<file path="config.mk">
export PLATFORM = ihp-sg13g2
export DESIGN_NAME = mux_rr_nx1
export DESIGN_NICKNAME = d
export VERILOG_FILES = /design/src/rtl/mux_rr_nx1.sv
export SDC_FILE = /design/constraint.sdc
export NUM_CORES = 1
export LEC_CHECK = 0
export BUFFER_PORTS_ARGS = -buffer_cell sg13g2_buf_2
export CORE_MARGIN = 20
export CORE_UTILIZATION = 25
export CTS_CLUSTER_SIZE = 4
export DETAILED_ROUTE_END_ITERATION = 7
export PLACE_DENSITY_LB_ADDON = 0.1
export SLEW_MARGIN = 5
export SYNTH_ARGS = -nofsm -noshare
export SYNTH_HDL_FRONTEND = slang
export SYNTH_SLANG_ARGS = --single-unit
</file>
<file path="constraint.sdc">
create_clock -name clk -period 3.36 [get_ports clk]
set_clock_uncertainty 0.1 [all_clocks]
set_input_delay 0.336 -clock clk [delete_from_list [all_inputs] [get_ports clk]]
set_output_delay 0.336 -clock clk [all_outputs]
set_load 0.05 [all_outputs]
</file>
<file path="src/rtl/mux_rr_nx1.sv">
// Registered N-to-1 channel multiplexer with valid/ready handshakes.
// Selection is a fixed binary index or a fair round-robin scan.
module mux_rr_nx1 #(
  parameter int unsigned WIDTH    = 8,
  parameter int unsigned CHANNELS = 16,
  localparam int unsigned SEL_W   = $clog2(CHANNELS)
) (
  input  logic                      clk,
  input  logic                      rst_n,
  input  logic [CHANNELS*WIDTH-1:0] in_data,
  input  logic [CHANNELS-1:0]       in_valid,
  output logic [CHANNELS-1:0]       in_ready,
  input  logic                      mode,
  input  logic [SEL_W-1:0]          sel,
  output logic [WIDTH-1:0]          out_data,
  output logic [SEL_W-1:0]          out_chan,
  output logic                      out_valid,
  input  logic                      out_ready
);

  localparam int unsigned         IDX_W     = SEL_W + 1;
  localparam logic [IDX_W-1:0]    CHAN_CNT  = IDX_W'(CHANNELS);
  localparam logic [SEL_W-1:0]    LAST_CHAN = SEL_W'(CHANNELS - 1);

  logic [WIDTH-1:0]    chan_data [CHANNELS];
  logic [SEL_W-1:0]    ptr;
  logic                load;
  logic                fix_any;
  logic                rr_any;
  logic [SEL_W-1:0]    rr_idx;
  logic [IDX_W-1:0]    rr_cand;
  logic                grant_any;
  logic [SEL_W-1:0]    grant_idx;
  logic [CHANNELS-1:0] grant_hit;
  logic [WIDTH-1:0]    grant_data;
  logic [SEL_W-1:0]    ptr_inc;

  for (genvar k = 0; k < CHANNELS; k++) begin : g_unpack
    assign chan_data[k] = in_data[k*WIDTH +: WIDTH];
  end

  // Fixed select matches sel against legal indices only, so out-of-range sel grants nothing.
  always_comb begin
    fix_any = 1'b0;
    for (int unsigned k = 0; k < CHANNELS; k++) begin
      if ((sel == SEL_W'(k)) && in_valid[k]) fix_any = 1'b1;
    end
  end

  // Round-robin: first valid channel at or after ptr, wrapping modulo CHANNELS.
  always_comb begin
    rr_any  = 1'b0;
    rr_idx  = '0;
    rr_cand = '0;
    for (int unsigned i = 0; i < CHANNELS; i++) begin
      rr_cand = {1'b0, ptr} + IDX_W'(i);
      if (rr_cand >= CHAN_CNT) rr_cand = rr_cand - CHAN_CNT;
      if (!rr_any && in_valid[rr_cand[SEL_W-1:0]]) begin
        rr_any = 1'b1;
        rr_idx = rr_cand[SEL_W-1:0];
      end
    end
  end

  always_comb begin
    grant_any  = mode ? rr_any : fix_any;
    grant_idx  = mode ? rr_idx : sel;
    grant_hit  = '0;
    grant_data = '0;
    for (int unsigned k = 0; k < CHANNELS; k++) begin
      if (grant_any && (grant_idx == SEL_W'(k))) begin
        grant_hit[k] = 1'b1;
        grant_data   = chan_data[k];
      end
    end
  end

  assign load     = !out_valid || out_ready;
  // Held at zero during reset so no channel believes its word was taken.
  assign in_ready = (rst_n && load) ? grant_hit : '0;
  assign ptr_inc  = (grant_idx == LAST_CHAN) ? '0 : grant_idx + SEL_W'(1);

  always_ff @(posedge clk or negedge rst_n) begin
    if (!rst_n) begin
      out_valid <= 1'b0;
      out_data  <= '0;
      out_chan  <= '0;
      ptr       <= '0;
    end else if (load) begin
      if (grant_any) begin
        out_valid <= 1'b1;
        out_data  <= grant_data;
        out_chan  <= grant_idx;
        if (mode) ptr <= ptr_inc;
      end else begin
        out_valid <= 1'b0;
      end
    end
  end

endmodule

</file>
==> summary.md, run 1 <==
| Metric | Value |
|---|---|
| Status | complete, no violations |
| Largest incremental delay on the critical path | 0.25 ns |
| Worst vdd ir | 6.75 mV |
| CP Data Arrival Time | approximately 2.8 ns |
| Area of the multi-input gates | 0.00699 mm² |
| Final setup TNS | 0 ns |
| Cell taking the most area after synthesis | mux2_1 |
| Chain of cells forming the critical path | buf_4, mux2_1, mux4_1, buf_1, mux2_1, or2_1, or3_1, buf_4, nor4_1, nor3_1, or3_1, and2_2, buf_4, or2_1, nor2_1, buf_4 |
| Length in cells of the worst reg-to-reg path | 19 |
| Synth-to-Final Area Change | 25.7% |
| Max_slew headroom | 84.1% |
| Clock insertion delay at the later pin of the skew report | about 0.14 ns |
| Port-buffer cells | 180 |
| Critical path's most frequent cell | buf_4 |
| Metal4 layer usage reported by global route | 0.0929% |
| Net Sw Frac | 51.0% |
| Total detailed-routing wirelength | 35100 µm |
| Critical path required time | just under 3 ns |
| Seq cells post-synth | 17 |
| Num rows | 49 |
| Number of vias after detailed routing | between 6000 and 7000 |
| Ratio of cells with drive above 1 in the final layout | around 28% |
| Total power | 0.00503 W |
| Gate count of the mapped netlist | 706 |
| Ratio of routed vias to standard cells | 6.72 |
| Maximum fanout encountered on the critical timing path | 8 |
| Netlist area before placement | 0.00890 mm² |
| Largest net degree at the start of global routing | 9 |
| Crit path buffers/inverters | 5 |
| Share of the clock period used by the worst path after layout | 95.9% |
| Power density over cell area | 449 mW/mm² |
| Hold crit path type | flop to flop |
| Part of the Yosys area used for sequential elements | 9.36% |
| Top-area cell type share of the netlist area | roughly 14% |
| Number of antenna violations at the first check in global routing | 0 |
| DRT Metal2 WL | 16900 µm |
| Synthesized net count | 858 |
| Pre-CTS setup slack | -0.0553 ns |
| Hold violation count in the final report | 0 |
| WL Metal3 | 16800 µm |
| Pleak | 1520 nW |
| Global-route wire length before repair | 50000 µm |
| CP Launch Type | flop |
| Critical path endpoint category | primary output |
| Highest clock rate | 0.310 GHz |
| Horizontal die dimension | 229 µm |
| Most common library cell in the layout ignoring fill and taps | buf_2 |
| All-layer global routing usage | 8.53% |
| Number of cells in the design after placement | 938 |
| Share of power burned in combinational logic | 87.0% |
| Crit-path slowest cell | dfrbpq_2 |
| Pins Over Slew Limit | 0 |
| Slew of the pin with the lowest slew margin | approximately 0.4 ns |
| Crit path depth | 16 |
| Number of cells on the worst hold path | 2 |
| Starting DRT DRC Count | 471 |
| GRT overflow | 0 |
| Reg power frac | 9.4% |
| Number of diodes added for antenna fixing | 0 |
| DIE HEIGHT | 229 µm |
| Total Nets Final | 1113 |
| Depth of the CTS H-tree | 2 |
| GR Layer Usage Metal3 | 15.3% |
| Summed area of non-filler cells in the final layout | 0.0112 mm² |
| Count of fill cells added during filler insertion | approximately 2500 |
| Ports | 181 |
| Max-fanout violation count | 0 |
| Core region area | 0.0349 mm² |
| Cell Int Power | 0.00246 W |
| Clock tree from TritonCTS | done |
| Wire per inst | 36.5 µm |
| Count of warnings emitted by yosys | 1 |
| Top Usage Layer GRT | Metal2 |
| Clock edge transition at the registers on the reported setup and hold paths | 0.03 ns |
| CP top delay family | simple AND/OR/NAND/NOR gates |
| Vias in the first global route | 6637 |
| Dominant cells by area after synthesis | mux2_1 14%, mux4_1 9.9%, dfrbpq_1 9.4%, nor2_1 4.2%, nand3_1 4.2% |
| Total net switching power | 0.00256 W |
| Starting density of the core | 25.5% |
| Post-route DRC violation count | 0 |
| Clock Root Buffer | buf_8 |
| Final std cells w/o fill | 962 |
| Crit Path Class | flop to primary output |
| Global-route track usage on Metal2 | 19.1% |
| Half-perimeter wire length after detailed placement | ~30000 µm |
| Commonest cells after routing, fill and taps aside | 207 x buf_2, 103 x buf_1, 67 x mux2_1 |
| Synthesized area divided by synthesized cell count | 12.6 µm² |
| Number of iterations in the first detailed-routing pass | 5 |
| Min cycle time layout | 3.22 ns |
| Clock sinks | 17 |
| Metal4 wire length | 1350 µm |
| Cell area after placement | about 0.011 mm² |
| Sequential cell area | 836 µm² |
| Deepest clock path buffer count | 2 |
| Number of routed nets with antenna violations | 0 |
| Num CTS Buffers | 5 |
| Final setup fails | 0 |
| Distinct cells, synth | 38 |
| Minimum setup slack in the final design | between 0.1 and 0.15 ns |
| Proportion of power drawn by the clock network | 3.6% |
| Number of well-tap cells placed | 0 |
| Max Cap Viol | 0 |
| Die area | 0.0523 mm² |
| Final Wtd Congestion | 0.564 |
final timing paths:
kind | startpoint | endpoint | slack (ns)
hold / removal | out_chan[2] | out_chan[2] | 0.18
max in group asynchronous | rst_n | ptr[3] | 2.52
setup reg to reg | ptr[0] | out_data[4] | 0.15
setup / recovery | ptr[0] | in_ready[3] | 0.14
min in group asynchronous | rst_n | out_data[0] | 0.34
hold reg to reg | out_chan[2] | out_chan[2] | 0.18
layer usage:
layer   up-vias  part of all wire (%)
Metal4       13                   3.8
Metal3      242                    48
Metal2     3077                    48
Metal1     3129                     -
Metal5        -                  0.37
synth_stat cells:
cell,instances
nand4_1,22
or4_1,4
a21oi_2,1
nor2b_1,15
xnor2_1,13
dfrbpq_1,17
buf_16,1
buf_8,8
a22oi_1,33
or3_1,6
a21oi_1,36
and2_1,27
xor2_1,1
nor3_1,13
inv_2,1
nand2b_1,13
and4_1,23
mux4_1,23
and3_2,2
a21o_1,16
and3_1,6
nor4_2,2
nor4_1,14
or2_1,9
nor2_1,52
inv_1,38
nor2_2,3
nand2_1,51
buf_2,20
mux2_1,70
nor2b_2,1
nand3b_1,6
nand3_1,41
o21ai_1,33
buf_1,42
a221oi_1,24
buf_4,15
nor3_2,4
cell type report:
type	count	area share, %
sequential	17	7.48
inverter	39	1.95
multi-input combinational	564	62.5
clock buffer	5	1.05
clock inverter	3	0.146
timing repair buffer	334	26.9
state kept, by name (all words and copies together), names as in the netlist:
signal / count
out_data: 8
out_chan: 4
ptr: 4
out_valid: 1
power groups by stage:
stage	clock network (W)	registers (W)	logic, W
3_3_place_gp	0	0.000468	0.00416
2_1_floorplan	0	0.000551	0.00293
3_5_place_dp	0	0.000469	0.00412
6_report	0.000181	0.000471	0.00437
4_1_cts	0.000183	0.000469	0.00414
5_1_grt	0.000192	0.000483	0.00470
kinds of logic (layout without fill, tap and decap cells):
logic type      after synthesis  in the layout  synth area share (%)
buf+inv                     125            381                  13.0
flops                        17             17                  9.36
xor+xnor                     14             14                  2.28
simple gates                314            314                  33.8
compound gates              143            143                  17.4
mux                          93             93                  24.1
through the flow:
| stage | hold slack (ns) | util (%) |
|---|---|---|
| 3_5_place_dp | 0.180 | 30.8 |
| 6_report | 0.184 | 32.1 |
| 5_1_grt | 0.199 | 32.1 |
| 3_3_place_gp | 0.177 | 30.8 |
| 2_1_floorplan | 0.309 | - |
| 4_1_cts | 0.188 | 31.3 |
tightest hold or removal path, cell delays in order, from the launching register on:
cell and delay, ns:
dfrbpq_1 0.17, nand2_1 0.04, o21ai_1 0.04
what timing repair did:
item | 4_1_cts | 5_1_grt
pin swaps | 1 | 5
hold buffers | 0 | 0
gates resized for setup | 2 | 40
endpoints found under the setup margin | 18 | 24
setup buffers | 4 | 12
No activity file was read; power rests on OpenSTA's default activity.
==> inputs of run 2 (changes only) <==
Settings changed: ABC_AREA from default to 1, SETUP_SLACK_MARGIN from default to 0.3.
==> run 2 against run 1 <==
The flow now finishes with violations (negative setup slack). Via count fell by 2.2%. Cell count rose by 17%. Utilization up 7.5 points. Cell area grew 0.63%. Sequential power is 3% lower. Combinational power down 3%. Critical path depth rose by 18. First-iteration DRC count decreased by 27%. Synthesized cell count rose by 5.9%. Non-clock buffer count grew 72. Register-to-register slack worse by 0.26 ns. Synthesized area shrank 18%.
==> summary.md, run 2 <==
| Metric | Value |
|---|---|
| Status | finished, violations left |
| Violated checks | negative setup slack |
| CP Launch Type | flop |
| Wire per inst | 28.4 µm (-22%) |
| Clock insertion delay at the later pin of the skew report | 0.14 ns (about the same) |
| Part of the Yosys area used for sequential elements | 11.4% (+2.0 points) |
| Clock edge transition at the registers on the reported setup and hold paths | 0.03 ns (about the same) |
| Num rows | 44 (-10%) |
| Critical path required time | 2.92 ns (about the same) |
| Cell taking the most area after synthesis | nand2_1 |
| Ratio of routed vias to standard cells | 5.59 (-17%) |
| Total net switching power | 0.00258 W (+0.59%) |
| Half-perimeter wire length after detailed placement | 25600 µm (-16%) |
| HP Start | out_chan[3] |
| Starting density of the core | 25.8% (+0.27 points) |
| Minimum setup slack in the final design | -0.126 ns (-0.262 ns) |
| Number of antenna violations at the first check in global routing | 0 (unchanged) |
| Maximum fanout encountered on the critical timing path | 5 (-3) |
| Number of iterations in the first detailed-routing pass | 5 (unchanged) |
| Final setup TNS | -2.02 ns (-2.02 ns) |
| Vias in the first global route | 6402 (-3.5%) |
| Horizontal die dimension | 211 µm (-7.6%) |
| Flop2flop setup slack | -0.11 ns (-0.26 ns) |
| Min cycle time layout | 3.49 ns (+0.262 ns) |
| Largest incremental delay on the critical path | 0.19 ns (-0.06 ns) |
| Worst vdd ir | 6.66 mV (-1.3%) |
| Endpoint of the worst hold-timing path | out_chan[3] |
| Worst r2r dst | out_chan[1] |
| Crit-path slowest cell | dfrbpq_2 |
| Distinct cells, synth | 36 (-5.3%) |
| Pins Over Slew Limit | 0 (unchanged) |
| Reg power frac | 9.3% (about the same) |
| Global-route wire length before repair | 45800 µm (-8.4%) |
| Share of power burned in combinational logic | 87.0% (about the same) |
| Netlist area before placement | 0.00733 mm² (-18%) |
| Clock tree from TritonCTS | done |
| Depth of the CTS H-tree | 2 (unchanged) |
| Deepest clock path buffer count | 2 (unchanged) |
| Ports | 181 (unchanged) |
| Largest net degree at the start of global routing | 9 (unchanged) |
| Number of diodes added for antenna fixing | 0 (unchanged) |
| Power density over cell area | 434 mW/mm² (-3.3%) |
| Synthesized net count | 900 (+4.9%) |
| Final std cells w/o fill | 1130 (+17%) |
| Final Wtd Congestion | 0.647 (+15%) |
| DIE HEIGHT | 211 µm (-7.6%) |
| Pleak | 1130 nW (-26%) |
| Seq cells post-synth | 17 (unchanged) |
| Net Sw Frac | 52.7% (+1.7 points) |
| Total power | 0.00489 W (-2.7%) |
| Count of warnings emitted by yosys | 1 (unchanged) |
| Number of well-tap cells placed | 0 (unchanged) |
| Register bank with the most flops | out_data |
| Max-fanout violation count | 0 (unchanged) |
| Core region area | 0.0284 mm² (-18%) |
| Num CTS Buffers | 5 (unchanged) |
| RSZ-0062 raised after global routing | true |
| Commonest cells after routing, fill and taps aside | 211 x buf_2, 158 x nand2_1, 149 x buf_1 |
| Length in cells of the worst reg-to-reg path | 43 (+24) |
| Dominant cells by area after synthesis | nand2_1 19%, nand3_1 16%, dfrbpq_1 11%, nor2_1 7.9%, nor3_1 4.9% |
| Synthesized area divided by synthesized cell count | 9.80 µm² (-22%) |
| Post-route DRC violation count | 0 (unchanged) |
| Die area | 0.0446 mm² (-15%) |
| Clock Root Buffer | buf_8 |
| Critical path endpoint category | primary output |
| Critical path's most frequent cell | buf_1 |
| Cell Int Power | 0.00231 W (-6.1%) |
| Most instantiated library cell after synthesis | nand2_1 |
| All-layer global routing usage | 9.15% (+0.62 points) |
| Synth Flop Type | dfrbpq_1 |
| Clock sinks | 17 (unchanged) |
| Share of the clock period used by the worst path after layout | 104% (+7.8 points) |
| WL Metal3 | 14000 µm (-17%) |
| Count of fill cells added during filler insertion | 1978 (-19%) |
| Top-area cell type share of the netlist area | 18.8% (+4.5 points) |
| Max Cap Viol | 0 (unchanged) |
| Total Nets Final | 1281 (+15%) |
| GRT overflow | 0 (unchanged) |
| Hold violation count in the final report | 0 (unchanged) |
| Number of routed nets with antenna violations | 0 (unchanged) |
| Commonest cells post-synth | 190 x nand2_1, 131 x nand3_1, 80 x nor2_1 |
| Most common library cell in the layout ignoring fill and taps | buf_2 |
| Starting DRT DRC Count | 344 (-27%) |
| Max_slew headroom | 87.6% (+3.5 points) |
| Final setup fails | 25 (+25) |
| Number of vias after detailed routing | 6318 (-2.2%) |
| CTS hold repair buffers | 0 (unchanged) |
| Synth-to-Final Area Change | 53.5% |
| Largest register FFs | 8 (unchanged) |
| Number of cells on the worst hold path | 2 (unchanged) |
| Startpoint of the most critical register-to-register path | ptr[1] |
| Biggest registers after layout | out_data: 8 flops, out_chan: 4 flops, ptr: 4 flops |
| Ratio of cells with drive above 1 in the final layout | 36.2% (+7.9 points) |
| CP Data Arrival Time | 3.05 ns (+0.26 ns) |
| Crit Path Class | flop to primary output |
| Port-buffer cells | 180 (unchanged) |
| Total detailed-routing wirelength | 32100 µm (-8.5%) |
| DRT Metal2 WL | 16400 µm (-3.1%) |
| Hold crit path type | flop to flop |
| Gate count of the mapped netlist | 748 (+5.9%) |
| Metal4 wire length | 1780 µm (+32%) |
| Slew of the pin with the lowest slew margin | 0.311 ns (-0.0866 ns) |
| Number of cells in the design after placement | 967 (+3.1%) |
| Proportion of power drawn by the clock network | 3.7% (about the same) |
| Highest clock rate | 0.287 GHz (-7.5%) |
run 2: worst max-delay path by stage:
stage                       from      endpoint
after floorplan           ptr[0]  in_ready[12]
after global placement    ptr[0]   out_data[2]
after detailed placement  ptr[0]   out_data[2]
after CTS                 ptr[0]  in_ready[13]
after global routing      ptr[0]   in_ready[5]
final                     ptr[1]  in_ready[13]
run 2: layout make-up:
| class | count | area (µm²) | area share [%] |
|---|---|---|---|
| multi-input cells | 628 | 5860 | 52.0 |
| clock buffers | 5 | 118 | 1.05 |
| repair buffers | 406 | 4000 | 35.5 |
| flip-flops and latches | 17 | 838 | 7.45 |
| clock inverters | 3 | 16.3 | 0.145 |
| inverters | 71 | 428 | 3.80 |
run 2: timing repair:
action / 4_1_cts / 5_1_grt
gates resized for setup: 105 / 61
pin swaps: 42 / 39
endpoints found under the setup margin: 31 / 32
setup buffers: 125 / 30
run 2: power groups by stage:
stage	logic, W	clock network (W)	registers [W]
2_1_floorplan	0.00214	0	0.000552
3_3_place_gp	0.00315	0	0.000462
3_5_place_dp	0.00309	0	0.000460
4_1_cts	0.00381	0.000184	0.000463
5_1_grt	0.00461	0.000193	0.000465
6_report	0.00425	0.000181	0.000455
run 2: kinds of logic after synthesis:
family,synth area share [%]
xor+xnor,2.38
buf+inv,12.9
flops,11.4
simple gates,66.0
compound gates,7.30
run 2: layer usage:
metal	share of wire, %	global-route usage (%)	vias up
Metal3	44	14.7	235
Metal4	5.5	0.506	2
Metal2	51	22.3	2875
Metal1	-	-	3206
Metal5	0.0062	0	-
run 2: worst max-delay path: cells and delay by family, from the launching register on:
family | cells | cell delay [ns]
buf+inv | 25 | 1.85
flops | 1 | 0.19
xor+xnor | 1 | 0.10
simple gates | 8 | 0.74
run 2: stage by stage:
stage	worst slack, ns	hold WS (ns)	utilization, %	area [µm²]
2_1_floorplan	0.148	0.290	-	7390
5_1_grt	-0.249	0.232	39.6	11300
3_5_place_dp	-0.181	0.197	32.2	9150
4_1_cts	0.143	0.208	37.8	10800
3_3_place_gp	-0.224	0.195	32.2	9150
6_report	-0.126	0.208	39.6	11300
==> inputs of run 3 (changes only) <==
Settings changed: ABC_AREA 1 to default, CORE_ASPECT_RATIO from default to 1.25.
==> run 3 against run 2 <==
The flow now finishes without violations. Utilization shrank 3.6 points. Cell area grew 12%. Sequential share of layout area is 0.78 points lower. Critical endpoint is now in_ready[9]. Largest power group unchanged. Highest routed layer unchanged.
==> summary.md, run 3 (synthesis results as in run 1) <==
| Metric | Value |
|---|---|
| Ratio of cells with drive above 1 in the final layout | 32.6% (-3.6 points) |
| Biggest registers after layout | out_data: 8 flops, out_chan: 4 flops, ptr: 4 flops |
| Number of well-tap cells placed | 0 (unchanged) |
| Clock insertion delay at the later pin of the skew report | 0.15 ns (about the same) |
| Largest register FFs | 8 (unchanged) |
| Wire per inst | 37.0 µm (+30%) |
| RSZ-0062 raised after global routing | true |
| Half-perimeter wire length after detailed placement | 32600 µm (+28%) |
| Number of routed nets with antenna violations | 0 (unchanged) |
| Hold crit path type | flop to flop |
| Clock Root Buffer | buf_8 |
| Max_slew headroom | 84.9% (-2.6 points) |
| Number of antenna violations at the first check in global routing | 0 (unchanged) |
| Highest clock rate | 0.320 GHz (+11%) |
| Flop2flop setup slack | 0.24 ns (+0.35 ns) |
| Deepest clock path buffer count | 2 (unchanged) |
| Metal4 wire length | 2890 µm (+62%) |
| Total Nets Final | 1201 (-6.2%) |
| DIE HEIGHT | 251 µm (+19%) |
| Critical path endpoint category | primary output |
| Synth-to-Final Area Change | 41.6% |
| Endpoint of the worst hold-timing path | out_chan[0] |
| Slew of the pin with the lowest slew margin | 0.378 ns (+0.0662 ns) |
| Maximum fanout encountered on the critical timing path | 6 (+1) |
| GRT overflow | 0 (unchanged) |
| Power density over cell area | 456 mW/mm² (+5.0%) |
| Total detailed-routing wirelength | 38900 µm (+21%) |
| Min cycle time layout | 3.13 ns (-0.359 ns) |
| Length in cells of the worst reg-to-reg path | 22 (-49%) |
| WL Metal3 | 16600 µm (+19%) |
| Max-fanout violation count | 0 (unchanged) |
| Num CTS Buffers | 5 (unchanged) |
| Register bank with the most flops | out_data |
| Hold violation count in the final report | 0 (unchanged) |
| Final Wtd Congestion | 0.535 (-17%) |
| Commonest cells after routing, fill and taps aside | 200 x buf_2, 164 x buf_1, 58 x mux2_1 |
| Depth of the CTS H-tree | 2 (unchanged) |
| Final core area utilization | 36.0% (-3.6 points) |
| Clock edge transition at the registers on the reported setup and hold paths | 0.03 ns (about the same) |
| Num rows | 55 (+25%) |
| Port-buffer cells | 180 (unchanged) |
| All-layer global routing usage | 9.44% (+0.28 points) |
| Worst r2r dst | out_data[4] |
| Clock tree from TritonCTS | done |
| Starting DRT DRC Count | 484 (+41%) |
| DRT Metal2 WL | 19400 µm (+18%) |
| Ports | 181 (unchanged) |
| Most common library cell in the layout ignoring fill and taps | buf_2 |
| Number of diodes added for antenna fixing | 0 (unchanged) |
| Largest net degree at the start of global routing | 9 (unchanged) |
| Pleak | 1460 nW (+30%) |
| Worst vdd ir | 6.52 mV (-2.1%) |
| Number of cells on the worst hold path | 2 (unchanged) |
| Status | complete, no violations |
| CP Data Arrival Time | 2.69 ns (-0.36 ns) |
| Minimum hold slack | 0.183 ns (-0.0248 ns) |
| Starting density of the core | 25.4% (-0.40 points) |
| Post-route DRC violation count | 0 (unchanged) |
| Number of iterations in the first detailed-routing pass | 4 (-1) |
| HP Start | out_chan[0] |
| Pins Over Slew Limit | 0 (unchanged) |
| Startpoint of the most critical register-to-register path | ptr[0] |
| CP Launch Type | flop |
| Share of the clock period used by the worst path after layout | 93.1% (-11 points) |
| Max Cap Viol | 0 (unchanged) |
| Final setup fails | 0 (-100%) |
| Number of vias after detailed routing | 7012 (+11%) |
| Clock sinks | 17 (unchanged) |
| Horizontal die dimension | 209 µm (-1.2%) |
| Number of cells in the design after placement | 942 (-2.6%) |
| Final std cells w/o fill | 1050 (-7.1%) |
| Crit Path Class | flop to primary output |
| Vias in the first global route | 6913 (+8.0%) |
| Ratio of routed vias to standard cells | 6.68 (+19%) |
| Die area | 0.0524 mm² (+17%) |
| Critical path required time | 2.92 ns (about the same) |
| Global-route wire length before repair | 54200 µm (+18%) |
| Core region area | 0.0350 mm² (+23%) |
-- run 3: area by class of cell --
| class | count | area [µm²] |
|---|---|---|
| Sequential cell | 17 | 840 |
| Timing Repair Buffer | 422 | 4260 |
| Clock buffer | 5 | 118 |
| Inverter | 39 | 216 |
| Fill cell | 2424 | 22400 |
| Clock inverter | 3 | 16.3 |
| Multi-Input combinational cell | 564 | 7150 |
-- run 3: power by group --
part	total, W	internal, W	switching [W]
registers	0.000469	0.000411	0.0000579
clock network	0.000201	0.000113	0.0000864
logic	0.00507	0.00238	0.00270
-- run 3: repair_timing --
action / in CTS / in global routing
setup buffers: 83 / 17
hold buffers: 0 / 0
resized for setup: 119 / 41
pin swaps: 30 / 46
cloned: 0 / 0
setup endpoints to repair: 25 / 26
-- run 3: worst max-delay path by stage --
stage | slack (ns) | depth (start not counted) | from | endpoint
6_report | 0.23 | 15 | ptr[0] | in_ready[9]
5_1_grt | 0.03 | 17 | ptr[0] | in_ready[11]
4_1_cts | 0.25 | 15 | ptr[0] | in_ready[2]
3_5_place_dp | -0.09 | 19 | ptr[0] | out_data[3]
3_3_place_gp | -0.04 | 15 | ptr[0] | in_ready[9]
2_1_floorplan | 0.27 | 16 | in_valid[7] | in_ready[12]
-- run 3: critical path, stage by stage (launching register included) --
cell and delay (ns):
dfrbpq_2 0.25, buf_8 0.10, mux2_2 0.21, mux4_1 0.24, buf_4 0.10, mux2_1 0.11, o21ai_1 0.15, xnor2_1 0.14
a221oi_1 0.26, and4_1 0.21, a21o_2 0.14, buf_2 0.08, nand4_1 0.16, or2_1 0.19, nor2_2 0.10, buf_8 0.10
-- run 3: through the flow --
stage	area (µm²)	TNS [ns]	power, W	setup WS [ns]
4_1_cts	12200	0	0.00542	0.250
5_1_grt	12600	0	0.00612	0.0342
6_report	12600	0	0.00574	0.233
3_3_place_gp	10800	-0.134	0.00474	-0.0415
2_1_floorplan	8910	0	0.00348	0.275
3_5_place_dp	10800	-0.737	0.00471	-0.0859
-- run 3: per-layer routing --
metal	GRT usage [%]	vias to the layer above	share of wire, %
Metal1	-	3315	-
Metal2	24.2	3383	50
Metal3	13.8	306	43
Metal4	0.930	8	7.4
Metal5	0	-	0.10
